### src/rtl/dm_pkg.sv
// Shared constants, entry layout and byte-enable helper for the data-memory store buffer.
package dm_pkg;

  localparam logic [2:0] DM_WORD = 3'd0;
  localparam logic [2:0] DM_HALF = 3'd1;
  localparam logic [2:0] DM_BYTE = 3'd2;

  typedef struct packed {
    logic [29:0] word_addr;
    logic [31:0] data;
    logic [3:0]  be;
    logic [31:0] pc;
  } sb_entry_t;

  // Unknown access types fall back to a full-word mask.
  function automatic logic [3:0] dm_be_gen(input logic [1:0] addr_lo, input logic [2:0] acc_type);
    case (acc_type)
      DM_BYTE: dm_be_gen = 4'b0001 << addr_lo;
      DM_HALF: dm_be_gen = addr_lo[1] ? 4'b1100 : 4'b0011;
      default: dm_be_gen = 4'b1111;
    endcase
  endfunction

endpackage

### src/rtl/sb_lane_align.sv
// Moves right-aligned store data into its memory byte lanes and flags misaligned accesses.
module sb_lane_align
  import dm_pkg::*;
(
  input  logic [1:0]  addr_lo,
  input  logic [2:0]  acc_type,
  input  logic [31:0] wdata,
  output logic [3:0]  be,
  output logic [31:0] lane_data,
  output logic        misalign
);

  always_comb begin
    be        = dm_be_gen(addr_lo, acc_type);
    lane_data = wdata;
    misalign  = 1'b0;
    case (acc_type)
      DM_BYTE: begin
        lane_data = {24'b0, wdata[7:0]} << {addr_lo, 3'b000};
      end
      DM_HALF: begin
        lane_data = addr_lo[1] ? {wdata[15:0], 16'b0} : {16'b0, wdata[15:0]};
        misalign  = addr_lo[0];
      end
      default: begin
        lane_data = wdata;
        misalign  = (addr_lo != 2'b00);
      end
    endcase
  end

endmodule

### src/rtl/dm_store_buffer.sv
// In-order store buffer in front of the data-memory write port, with load lookup.
// Define DM_SB_FORWARD_EN to forward fully covered loads; otherwise any match stalls.
module dm_store_buffer
  import dm_pkg::*;
#(
  parameter int DEPTH = 4
) (
  input  logic        clk,
  input  logic        reset,
  input  logic        st_valid,
  output logic        st_ready,
  input  logic [31:0] st_addr,
  input  logic [31:0] st_wdata,
  input  logic [2:0]  st_type,
  input  logic [31:0] st_pc,
  output logic        st_misalign,
  input  logic        ld_valid,
  input  logic [31:0] ld_addr,
  input  logic [2:0]  ld_type,
  output logic        ld_hit,
  output logic [31:0] ld_data,
  output logic        ld_stall,
  output logic        dm_we,
  input  logic        dm_ready,
  output logic [31:0] dm_addr,
  output logic [31:0] dm_wdata,
  output logic [3:0]  dm_be,
  output logic [31:0] dm_pc,
  output logic        empty
);

  localparam int PW = $clog2(DEPTH);
  localparam int CW = PW + 1;

  sb_entry_t     mem [DEPTH];
  sb_entry_t     head_entry;
  logic [PW-1:0] head, tail, idx;
  logic [CW-1:0] count;
  logic [3:0]    st_be, req_be;
  logic [31:0]   st_lane;
  logic          st_mis, push, pop, match;

  sb_lane_align u_st_align (
    .addr_lo   (st_addr[1:0]),
    .acc_type  (st_type),
    .wdata     (st_wdata),
    .be        (st_be),
    .lane_data (st_lane),
    .misalign  (st_mis)
  );

  assign st_ready = (count != CW'(DEPTH));
  assign empty    = (count == '0);
  assign dm_we    = !empty;
  assign push     = st_valid && st_ready && !st_mis;
  assign pop      = dm_we && dm_ready;
  assign req_be   = dm_be_gen(ld_addr[1:0], ld_type);

  // Gating on dm_we keeps stale slot contents off the port while empty or in reset.
  assign head_entry = mem[head];
  assign dm_addr    = dm_we ? {head_entry.word_addr, 2'b00} : '0;
  assign dm_wdata   = dm_we ? head_entry.data : '0;
  assign dm_be      = dm_we ? head_entry.be : '0;
  assign dm_pc      = dm_we ? head_entry.pc : '0;

  always_ff @(posedge clk or negedge reset) begin
    if (!reset) begin
      head        <= '0;
      tail        <= '0;
      count       <= '0;
      st_misalign <= 1'b0;
    end else begin
      if (push) tail <= tail + PW'(1);
      if (pop)  head <= head + PW'(1);
      case ({push, pop})
        2'b10:   count <= count + CW'(1);
        2'b01:   count <= count - CW'(1);
        default: ;
      endcase
      st_misalign <= st_valid && st_ready && st_mis;
    end
  end

  always_ff @(posedge clk) begin
    if (push) mem[tail] <= '{word_addr: st_addr[31:2], data: st_lane, be: st_be, pc: st_pc};
  end

`ifdef DM_SB_FORWARD_EN
  logic [3:0]  match_be;
  logic [31:0] match_data;

  // Walk oldest to youngest so the last overlapping entry wins.
  always_comb begin
    match      = 1'b0;
    match_be   = '0;
    match_data = '0;
    idx        = '0;
    for (int i = 0; i < DEPTH; i++) begin
      idx = head + PW'(i);
      if ((CW'(i) < count) && (mem[idx].word_addr == ld_addr[31:2]) &&
          ((mem[idx].be & req_be) != 4'b0000)) begin
        match      = 1'b1;
        match_be   = mem[idx].be;
        match_data = mem[idx].data;
      end
    end
  end

  assign ld_hit   = ld_valid && match && ((match_be & req_be) == req_be);
  assign ld_stall = ld_valid && match && ((match_be & req_be) != req_be);
  assign ld_data  = ld_hit ? match_data : '0;
`else
  always_comb begin
    match = 1'b0;
    idx   = '0;
    for (int i = 0; i < DEPTH; i++) begin
      idx = head + PW'(i);
      if ((CW'(i) < count) && (mem[idx].word_addr == ld_addr[31:2]) &&
          ((mem[idx].be & req_be) != 4'b0000)) begin
        match = 1'b1;
      end
    end
  end

  assign ld_hit   = 1'b0;
  assign ld_stall = ld_valid && match;
  assign ld_data  = '0;
`endif

endmodule
### config.mk
export PLATFORM = asap7
export DESIGN_NAME = dm_store_buffer
export DESIGN_NICKNAME = d
export VERILOG_FILES = /design/src/rtl/dm_pkg.sv /design/src/rtl/sb_lane_align.sv /design/src/rtl/dm_store_buffer.sv
export SDC_FILE = /design/constraint.sdc
export NUM_CORES = 1
export LEC_CHECK = 0
export BUFFER_PORTS_ARGS = -buffer_cell BUFx2_ASAP7_75t_R
export CORE_UTILIZATION = 50
export CORNER = TC
export CTS_BUF_LIST = BUFx16f_ASAP7_75t_R
export DETAILED_ROUTE_END_ITERATION = 16
export HOLD_SLACK_MARGIN = 15.0
export PLACE_DENSITY_LB_ADDON = 0.05
export SLEW_MARGIN = 20
export SYNTH_ARGS = -nofsm -noshare
export SYNTH_HDL_FRONTEND = slang
export SYNTH_HIERARCHICAL = 1
export SYNTH_MINIMUM_KEEP_SIZE = 0
export SYNTH_SLANG_ARGS = --single-unit
export TNS_END_PERCENT = 100
### constraint.sdc
# times in ps, capacitances in fF
create_clock -name clk -period 431 [get_ports clk]
set_input_delay 21.55 -clock clk [delete_from_list [all_inputs] [get_ports clk]]
set_output_delay 21.55 -clock clk [all_outputs]
set_load 2 [all_outputs]
==> flow_summary.json, run 1 <==
{
  "status": "finished, violations left",
  "failed_checks": "negative setup slack",
  "drv_slew": 0,
  "cts_tree": "done",
  "dieArea_um2": 814,
  "worst_slew_pin_slew_ps": 180,
  "dr.pass1.iters": 4,
  "layout-area-overhead-vs-synth_pct": 19.6,
  "vias_per_cell": 7.59,
  "hpwl_um": 6560,
  "synth.avg_cell_area_um2": 0.119,
  "synth.distinct_cells": 42,
  "fin_cells": 3802,
  "power.density_cell_area_nw_per_um2": 22100,
  "cts_root_buf": "BUFx16f",
  "synthSimpleGateAreaFrac": 0.225,
  "grt_pass1_vias": 26142,
  "synth_comb_area_leader": "compound AO/OA/AOI/OAI gates",
  "grt_use_total": 0.133,
  "rows": 97,
  "gp_congestion": 0.681,
  "path_clk_slew_ps": 18,
  "critPathArrivalTime_ps": 504,
  "die_y_um": 28.5,
  "wl_m4_um": 947,
  "synth_area_um2": 352,
  "cp_slowest_cell": "DFFASRHQNx1",
  "synth_area_leaders": "DFFHQNx1 (32%), AO21x1 (12%), NOR2x1 (11%)",
  "finClkSkew_ps": 8.27,
  "synth_xor_area_frac": 0.0296,
  "min_path_type": "in -> reg",
  "drt_wl_total_um": 9550,
  "cts_max_level": 1,
  "grt_max_degree": 131,
  "syn_inst": 2952,
  "ys_warn_count": 33,
  "drive_gt1_frac": 0.408,
  "route.detailed.drc": 0,
  "worstPathCellList": "BUFx3 -> BUFx12f -> BUFx12f -> BUFx12f -> NAND2x1 -> OA21x2 -> OR3x1 -> OA211x2 -> AND4x1 -> AND5x1 -> AND5x1 -> OA31x2 -> BUFx6f",
  "setup_ws_ps": -94.5,
  "vias": 28855,
  "slew_headroom": 0.437,
  "cp_top_family": "simple AND/OR/NAND/NOR gates",
  "vdd_ir_drop_max_mv": 7.31,
  "antenna-diode-count": 0,
  "cp.required_ps": 409,
  "cp-end-kind": "output pin",
  "wl_m2_um": 3560,
  "ys.flop_type": "DFFHQNx1",
  "min_period_ps": 525,
  "coreArea_um2": 693,
  "grt_pass1_wl_um": 14200,
  "synth_area_leader_cell": "DFFHQNx1",
  "die_width_um": 28.5,
  "grt_setup_unrepaired": "yes",
  "seq_area_frac_synth": 0.334,
  "yosysTopAreaCellShare": 0.325,
  "ant_nets": 0,
  "clkLatencyLatePin_ps": 79,
  "ys_seq_elements": 400,
  "first_iter_violations": 674,
  "worstSetupPathType": "reg -> out",
  "synthArstFlopShare": 0.0200,
  "io_pins": 277,
  "route.m3.wl_um": 4690,
  "dp_cells": 3324,
  "nFillCells": 3788,
  "timing.fmax_mhz": 1900,
  "cts_buffers": 24,
  "wl_per_cell_um": 2.51,
  "crit_top_cell": "BUFx12f",
  "final_core_util": 0.607,
  "post-route-period-util": 1.22,
  "synth_common_cells": "AO21x1 (498), NOR2x1 (429), DFFHQNx1 (392)",
  "fin_nets": 3681,
  "hold_viol": 0,
  "power.leakage_nw": 344,
  "critPathBufInv": 5,
  "overflow": 0,
  "cts_buffer_depth": 3,
  "crit_path_max_fanout": 8,
  "synth_most_common_cell": "AO21x1",
  "max-cap-violations": 0,
  "port_buffers": 241,
  "initial_core_util": 0.508,
  "synth_fa_ha_area_frac": 0,
  "clkSinkCount": 400,
  "start_kind": "register",
  "synth_compound_area_frac": 0.323,
  "worst_path_largest_cell_delay_ps": 66,
  "setup_viol": 1
}
[metrics by stage]
stage          worst slack (ps)  instance area (µm²)  hold WS (ps)  setup TNS, ps  total power [W]
2_1_floorplan              40.3                  354         0.387              0          0.00694
3_3_place_gp              -6.53                  373          24.2          -6.53          0.00797
3_5_place_dp              -7.41                  373          24.3          -7.41          0.00801
4_1_cts                   -92.0                  418          15.2          -92.0          0.00917
5_1_grt                    -106                  421          17.1           -109          0.00958
6_report                  -94.5                  421          21.0          -94.5          0.00929
[per-layer routing]
metal,vias up,track usage,part of all wire
M2,15593,0.313,0.37
M6,2,0.0000752,0.00042
M7,-,0.000612,0.00052
M4,291,0.0259,0.099
M1,11138,-,-
M5,6,0.0317,0.036
M3,1825,0.277,0.49
[logic make-up (layout without fill, tap and decap cells)]
group | count (synthesis) | count (layout)
AOI/OAI and AO/OA | 1077 | 1077
xor gates and xnor gates | 65 | 65
buffers and inverters | 519 | 1085
DFF | 400 | 400
other | 2 | 43
and+or+nand+nor | 889 | 889
[cells in the final DEF, fill, tap and decap left out, types with 11 or more instances in the layout]
| cell | instances |
|---|---|
| AND2x2 | 126 |
| OA211x2 | 247 |
| AND4x1 | 13 |
| OR4x1 | 14 |
| AOI21x1 | 67 |
| AOI22x1 | 12 |
| OA22x2 | 12 |
| AO22x1 | 11 |
| OR2x2 | 11 |
| BUFx2 | 636 |
| OAI22x1 | 14 |
| AND3x1 | 21 |
| NOR2x1 | 429 |
| INVx1 | 245 |
| BUFx3 | 78 |
| AO221x1 | 16 |
| NAND2x1 | 219 |
| BUFx12f | 14 |
| DFFHQNx1 | 392 |
| AO21x1 | 495 |
| OR3x1 | 29 |
| XNOR2x2 | 58 |
| BUFx6f | 39 |
| AO32x1 | 21 |
| OAI21x1 | 28 |
| TIELOx1 | 35 |
| OA21x2 | 114 |
| BUFx16f | 34 |
[flip-flops by register name (all words and copies together), names as in the netlist]
name         cells
mem            392
count            3
tail             2
head             2
st_misalign      1
[worst min-delay path: stages]
cell and delay, ps:
BUFx2 15, BUFx2 17, BUFx2 18, BUFx2 21, AO21x1 21
[area by class of cell]
cell class / count / area, µm² / area share
Inverter: 248 / 11.0 / 0.0262
Clock inverter: 17 / 1.94 / 0.00461
Sequential cell: 400 / 117 / 0.279
Multi-Input combinational cell: 2031 / 204 / 0.484
Clock buffer: 26 / 8.34 / 0.0198
Timing Repair Buffer: 794 / 69.6 / 0.165
Tie cell: 43 / 1.88 / 0.00447
Tap cell: 243 / 7.09 / 0.0168
[final timing paths]
| check | start | endpoint | slack [ps] | depth (start not counted) |
|---|---|---|---|---|
| max reg2reg | count[1]$_DFFE_PN0P_ | mem[3][72]$_DFFE_PP_ | 19 | 10 |
| min in group asynchronous | reset | count[0]$_DFFE_PN0P_ | 32 | 7 |
| max in group asynchronous | reset | count[1]$_DFFE_PN0P_ | 346 | 8 |
| max | head[0]$_DFFE_PN0P_ | ld_stall | -94 | 13 |
| min reg2reg | mem[0][19]$_DFFE_PP_ | mem[0][19]$_DFFE_PP_ | 67 | 2 |
| min | st_addr[12] | mem[2][78]$_DFFE_PP_ | 21 | 5 |
[power by group]
part | internal (W) | switching (W)
Combinational | 0.00311 | 0.00264
Clock | 0.000431 | 0.000416
Sequential | 0.00215 | 0.000537
Total | 0.00570 | 0.00360
[timing repair]
item / 4_1_cts / 5_1_grt
setup endpoints to repair: 19 / 56
setup buffers: 20 / 3
resized for setup: 52 / 17
hold buffers: 396 / 0
hold endpoints to repair: 396 / 0
cloned: 8 / 7
pin swaps: 18 / 3
Power figures use the tool's default switching activity.
==> run 2, diff against run 1 <==
==> constraint.sdc (replaced) <==
# times in ps, capacitances in fF
create_clock -name clk -period 431 [get_ports clk]
set_input_delay 86.2 -clock clk [delete_from_list [all_inputs] [get_ports clk]]
set_output_delay 86.2 -clock clk [all_outputs]
set_load 2 [all_outputs]
==> flow_summary.json, run 2 (synthesis gave the netlist of run 1 again) <==
{
  "ant_nets": 0,
  "port_buffers": 241,
  "cp-end-kind": "output pin",
  "io_pins": 277,
  "final_cell_mix": "AO21x1 (497), NOR2x1 (429), DFFHQNx1 (392), OA211x2 (247), INVx1 (246)",
  "setup_ws_ps": -155,
  "final_cell_area_um2": 406,
  "cp_slowest_cell": "DFFASRHQNx1",
  "first_iter_violations": 632,
  "slew_headroom": 0.403,
  "vias_per_cell": 7.67,
  "hpwl_um": 6970,
  "dr.pass1.iters": 4,
  "min_path_type": "in -> reg",
  "largest_reg_flops": 392,
  "cts_buffers": 23,
  "path_clk_slew_ps": 18,
  "worst_path_largest_cell_delay_ps": 62,
  "cts_max_level": 1,
  "grt_use_total": 0.131,
  "min_period_ps": 586,
  "die_y_um": 28.5,
  "vias": 27331,
  "largestRegisters": "mem (392), count (3)",
  "cp.required_ps": 345,
  "initial_core_util": 0.508,
  "dpl_cell_area_um2": 390,
  "crit_path_max_fanout": 29,
  "nFillCells": 3771,
  "grt_pass1_vias": 24850,
  "status": "finished, violations left",
  "max-cap-violations": 0,
  "fin_cells": 3564,
  "regMostFlops": "mem",
  "drv_slew": 0,
  "hold_viol": 0,
  "overflow": 0,
  "clkSinkCount": 400,
  "cts_tree": "done",
  "dieArea_um2": 814,
  "coreArea_um2": 693,
  "rows": 97,
  "timing.fmax_mhz": 1710,
  "power.density_cell_area_nw_per_um2": 23000,
  "critPathArrivalTime_ps": 500,
  "crit_top_cell": "AND5x1",
  "antenna-diode-count": 0,
  "drt_wl_total_um": 9220,
  "worstPathCellList": "BUFx10 -> BUFx12f -> BUFx3 -> OA211x2 -> AOI21x1 -> OA221x2 -> AND4x1 -> AND5x1 -> AND5x1 -> OA31x2 -> BUFx2",
  "post-route-period-util": 1.36,
  "grt_pass1_wl_um": 13700,
  "finClkSkew_ps": 7.63,
  "grt_max_degree": 83,
  "dp_cells": 3513,
  "cts_buffer_depth": 3,
  "route.detailed.drc": 0,
  "fin_nets": 3443,
  "die_width_um": 28.5,
  "wl_per_cell_um": 2.59,
  "cts_root_buf": "BUFx16f",
  "vdd_ir_drop_max_mv": 7.86,
  "clkLatencyLatePin_ps": 78,
  "setup_viol": 87,
  "gp_congestion": 0.709,
  "worstSetupPathType": "reg -> out",
  "failed_checks": "negative setup slack",
  "grt_setup_unrepaired": "yes",
  "layout_commonest_cell": "AO21x1",
  "layout-area-overhead-vs-synth_pct": 15.5,
  "start_kind": "register",
  "worst_slew_pin_slew_ps": 191,
  "power.leakage_nw": 334,
  "drive_gt1_frac": 0.378
}
run 2: cell count changes in the layout (fill, tap and decap cells not counted), sizes merged:
cell	delta
BUF	-238
CKINVDC	-1
INV	+1
run 2: path summary, 6_finish.rpt:
| path | startpoint | endpoint | slack [ps] | cells after the start |
|---|---|---|---|---|
| min in group asynchronous | reset | count[1]$_DFFE_PN0P_ | 33 | 3 |
| max in group asynchronous | reset | head[1]$_DFFE_PN0P_ | 348 | 4 |
| max reg2reg | count[2]$_DFFE_PN0P_ | mem[1][6]$_DFFE_PP_ | 56 | 8 |
| min | st_valid | st_misalign$_DFF_PN0_ | 28 | 2 |
| max | head[0]$_DFFE_PN0P_ | ld_stall | -155 | 11 |
| min reg2reg | mem[0][19]$_DFFE_PP_ | mem[0][19]$_DFFE_PP_ | 69 | 2 |
run 2: metal layers:
| metal | vias to the layer above | global-route usage | wire length, µm |
|---|---|---|---|
| M1 | 10662 | - | - |
| M2 | 14826 | 0.305 | 3470 |
| M3 | 1576 | 0.266 | 4420 |
| M4 | 263 | 0.0299 | 927 |
| M5 | 4 | 0.0348 | 393 |
| M6 | 0 | 0 | 3 |
| M7 | - | 0 | 0 |
run 2: repair_timing:
item / in CTS / in global routing
pin swaps: 10 / 30
resized for setup: 51 / 57
hold buffers: 3 / 0
gates cloned: 3 / 0
setup buffers: 3 / 0
endpoints found under the setup margin: 100 / 99
hold endpoints to repair: 8 / 0
run 2: worst max-delay path, delay by kind of cell, from the launching register on:
kind                   cells  cell delay (ps)
and+or+nand+nor            3              108
AOI/OAI and AO/OA          4              122
DFF                        1               62
buffers and inverters      4              113
run 2: final cells by class:
cell class	count	area (µm²)	area share
sequential	400	117	0.289
timing repair buffer	557	53.0	0.130
clock buffer	25	8.02	0.0197
clock inverter	17	1.74	0.00427
tie	43	1.88	0.00463
tap	243	7.09	0.0174
inverter	248	11.1	0.0272
multi-input combinational	2031	206	0.507
run 2: through the flow:
step / TNS (ps) / power [W] / util / hold slack [ps] / setup WS (ps)
4_1_cts: -3375 / 0.00926 / 0.582 / 19.5 / -157
6_report: -3501 / 0.00936 / 0.586 / 28.0 / -155
3_3_place_gp: -953 / 0.00829 / 0.563 / 67.7 / -66.5
2_1_floorplan: -15.2 / 0.00697 / - / 65.0 / -15.2
5_1_grt: -5101 / 0.00967 / 0.586 / 24.4 / -167
3_5_place_dp: -1172 / 0.00833 / 0.563 / 68.0 / -66.9
run 2: report_power, final:
part	total [W]	switching, W	internal [W]	leakage, nW
Sequential	0.00268	0.000531	0.00215	91.5
Combinational	0.00585	0.00268	0.00317	229
Clock	0.000821	0.000405	0.000416	14.3
Total	0.00936	0.00362	0.00574	334
==> run 3, diff against run 2 <==
CTS_BUF_LIST = unset   (was BUFx16f_ASAP7_75t_R)
MAX_ROUTING_LAYER = M5   (was unset)
==> flow_summary.json, run 3 (synthesis gave the netlist of run 1 again) <==
{
  "status": "finished, violations left",
  "failed_checks": "negative setup slack",
  "coreArea_um2": 693,
  "vias_per_cell": 7.67,
  "start_kind": "register",
  "path_clk_slew_ps": 18,
  "first_iter_violations": 688,
  "rows": 97,
  "route.detailed.drc": 0,
  "reg2reg_depth": 10,
  "hold_path_depth": 3,
  "cp-end-kind": "output pin",
  "power_w": 0.00977,
  "overflow": 0,
  "m2_usage": 0.305,
  "busiest_layer": "M2",
  "seqCellArea_um2": 117,
  "pwr-share-seq": 0.273,
  "gp_congestion": 0.779,
  "port_buffers": 241,
  "grt_max_degree": 75,
  "worst_slew_pin_slew_ps": 172,
  "regMostFlops": "mem",
  "min-delay-start": "st_pc[8]",
  "p_sw_frac": 0.380,
  "grt_pass1_vias": 25326,
  "setup_tns_ps": -3744,
  "power.leakage_nw": 355,
  "r2r_end": "mem[3][84]$_DFFE_PP_",
  "slew_headroom": 0.463,
  "die_width_um": 28.5,
  "wl_per_cell_um": 2.63,
  "critPathArrivalTime_ps": 526,
  "grt_use_total": 0.172,
  "largestRegisters": "mem (392), count (3)",
  "grtUsagem3": 0.275,
  "cts_tree": "done",
  "power.switching_w": 0.00371,
  "setup_viol": 99,
  "grt_use_m4": 0.0321,
  "crit_path_max_fanout": 29,
  "die_y_um": 28.5,
  "layout-area-overhead-vs-synth_pct": 19.6,
  "cp_slowest_cell": "DFFASRHQNx1",
  "cp.required_ps": 345,
  "finClkSkew_ps": 8.03,
  "multi_input_area_um2": 205,
  "layout_commonest_cell": "AO21x1",
  "dieArea_um2": 814,
  "clkSinkCount": 400,
  "whs_endpoint": "mem[1][8]$_DFFE_PP_",
  "dp_cells": 3500,
  "min_path_type": "in -> reg",
  "worstSetupPathType": "reg -> out",
  "internal_power_w": 0.00606,
  "fin_nets": 3547,
  "initial_core_util": 0.508,
  "combPwrFrac": 0.644,
  "drive_gt1_frac": 0.389,
  "vdd_ir_drop_max_mv": 9.08,
  "worstPathCellList": "BUFx6f -> BUFx12f -> AND2x2 -> AOI21x1 -> AO21x1 -> XNOR2x2 -> AND4x1 -> AND4x1 -> AND5x1 -> OA31x2 -> BUFx6f",
  "fin_cells": 3667,
  "clock_power_share": 0.083,
  "max-cap-violations": 0,
  "hpwl_um": 6940,
  "drt_wl_total_um": 9660,
  "drv_slew": 0,
  "cts_max_level": 1,
  "grt_setup_unrepaired": "yes",
  "rrSetupSlack_ps": 41,
  "dr.pass1.iters": 4,
  "cts_buffer_depth": 3,
  "grt_pass1_wl_um": 14000,
  "antenna-diode-count": 0,
  "critPathLaunch": "head[0]$_DFFE_PN0P_",
  "vias": 28124,
  "min_period_ps": 612,
  "nFillCells": 3742,
  "r2r-start": "count[2]$_DFFE_PN0P_",
  "post-route-period-util": 1.42,
  "holdWs_ps": 27.7,
  "io_pins": 277,
  "power.density_cell_area_nw_per_um2": 23200,
  "cts_buffers": 23,
  "final_core_util": 0.607,
  "largest_reg_flops": 392,
  "final_cell_mix": "AO21x1 (495), NOR2x1 (428), DFFHQNx1 (392), BUFx2 (268), OA211x2 (247)",
  "cts_root_buf": "BUFx8",
  "ant_nets": 0,
  "setup_ws_ps": -181,
  "worst_path_largest_cell_delay_ps": 71,
  "timing.fmax_mhz": 1630,
  "hold_viol": 0,
  "clkLatencyLatePin_ps": 97
}
-- run 3: cell types whose count changed in the layout (fill, tap and decap cells not counted), moves of 3 or more --
cell     before  now
BUFx6f       54   99
INVx2         9    3
BUFx8         0    6
INVx5         0    3
NAND2x2      47   14
BUFx12f      10   38
BUFx4f        2   10
NAND2x1     175  208
AND2x2      128  122
INVx1       246  243
AND2x4        1    7
BUFx2       237  268
-- run 3: critical path: cells and delay by family (launching register included) --
family / cells / cell delay, ps
AOI/OAI and AO/OA: 3 / 90
xor gates and xnor gates: 1 / 27
buffers and inverters: 3 / 81
DFF: 1 / 71
and+or+nand+nor: 4 / 140
-- run 3: per-stage QoR --
stage | worst slack, ps | area, µm²
3_3_place_gp | -66.1 | 388
4_1_cts | -172 | 409
6_report | -181 | 421
3_5_place_dp | -69.9 | 388
5_1_grt | -193 | 421
2_1_floorplan | -15.2 | 354
-- run 3: power groups by stage --
stage	Sequential (W)	Combinational, W	Clock, W
3_5_place_dp	0.00269	0.00562	0
3_3_place_gp	0.00269	0.00558	0
4_1_cts	0.00266	0.00587	0.000820
6_report	0.00266	0.00629	0.000813
5_1_grt	0.00270	0.00652	0.000852
2_1_floorplan	0.00265	0.00432	0
-- run 3: metal layers --
metal,up-vias,wire length (µm)
M5,0,339
M3,1664,4710
M2,15338,3660
M4,253,956
M6,0,0
M1,10869,-
M7,-,0
-- run 3: cell type report --
type	count	share of cell area
Clock inverter	8	0.00305
Clock buffer	33	0.0196
Inverter	248	0.0261
Tap cell	243	0.0168
Sequential cell	400	0.279
Multi-Input combinational cell	2031	0.486
Timing Repair Buffer	661	0.164
Tie cell	43	0.00447
-- run 3: how the worst max path moves through the flow --
stage | end | slack, ps
final | ld_stall | -181
after floorplan | ld_stall | -15
after global placement | ld_stall | -66
after CTS | ld_stall | -172
after global routing | ld_stall | -193
after detailed placement | ld_stall | -70
-- run 3: what timing repair did --
action / CTS / global route
setup endpoints to repair: 100 / 100
hold buffers: 66 / 0
setup buffers: 9 / 24
pin swaps: 15 / 47
hold endpoints to repair: 256 / 0
gates cloned: 7 / 22
gates resized for setup: 123 / 159
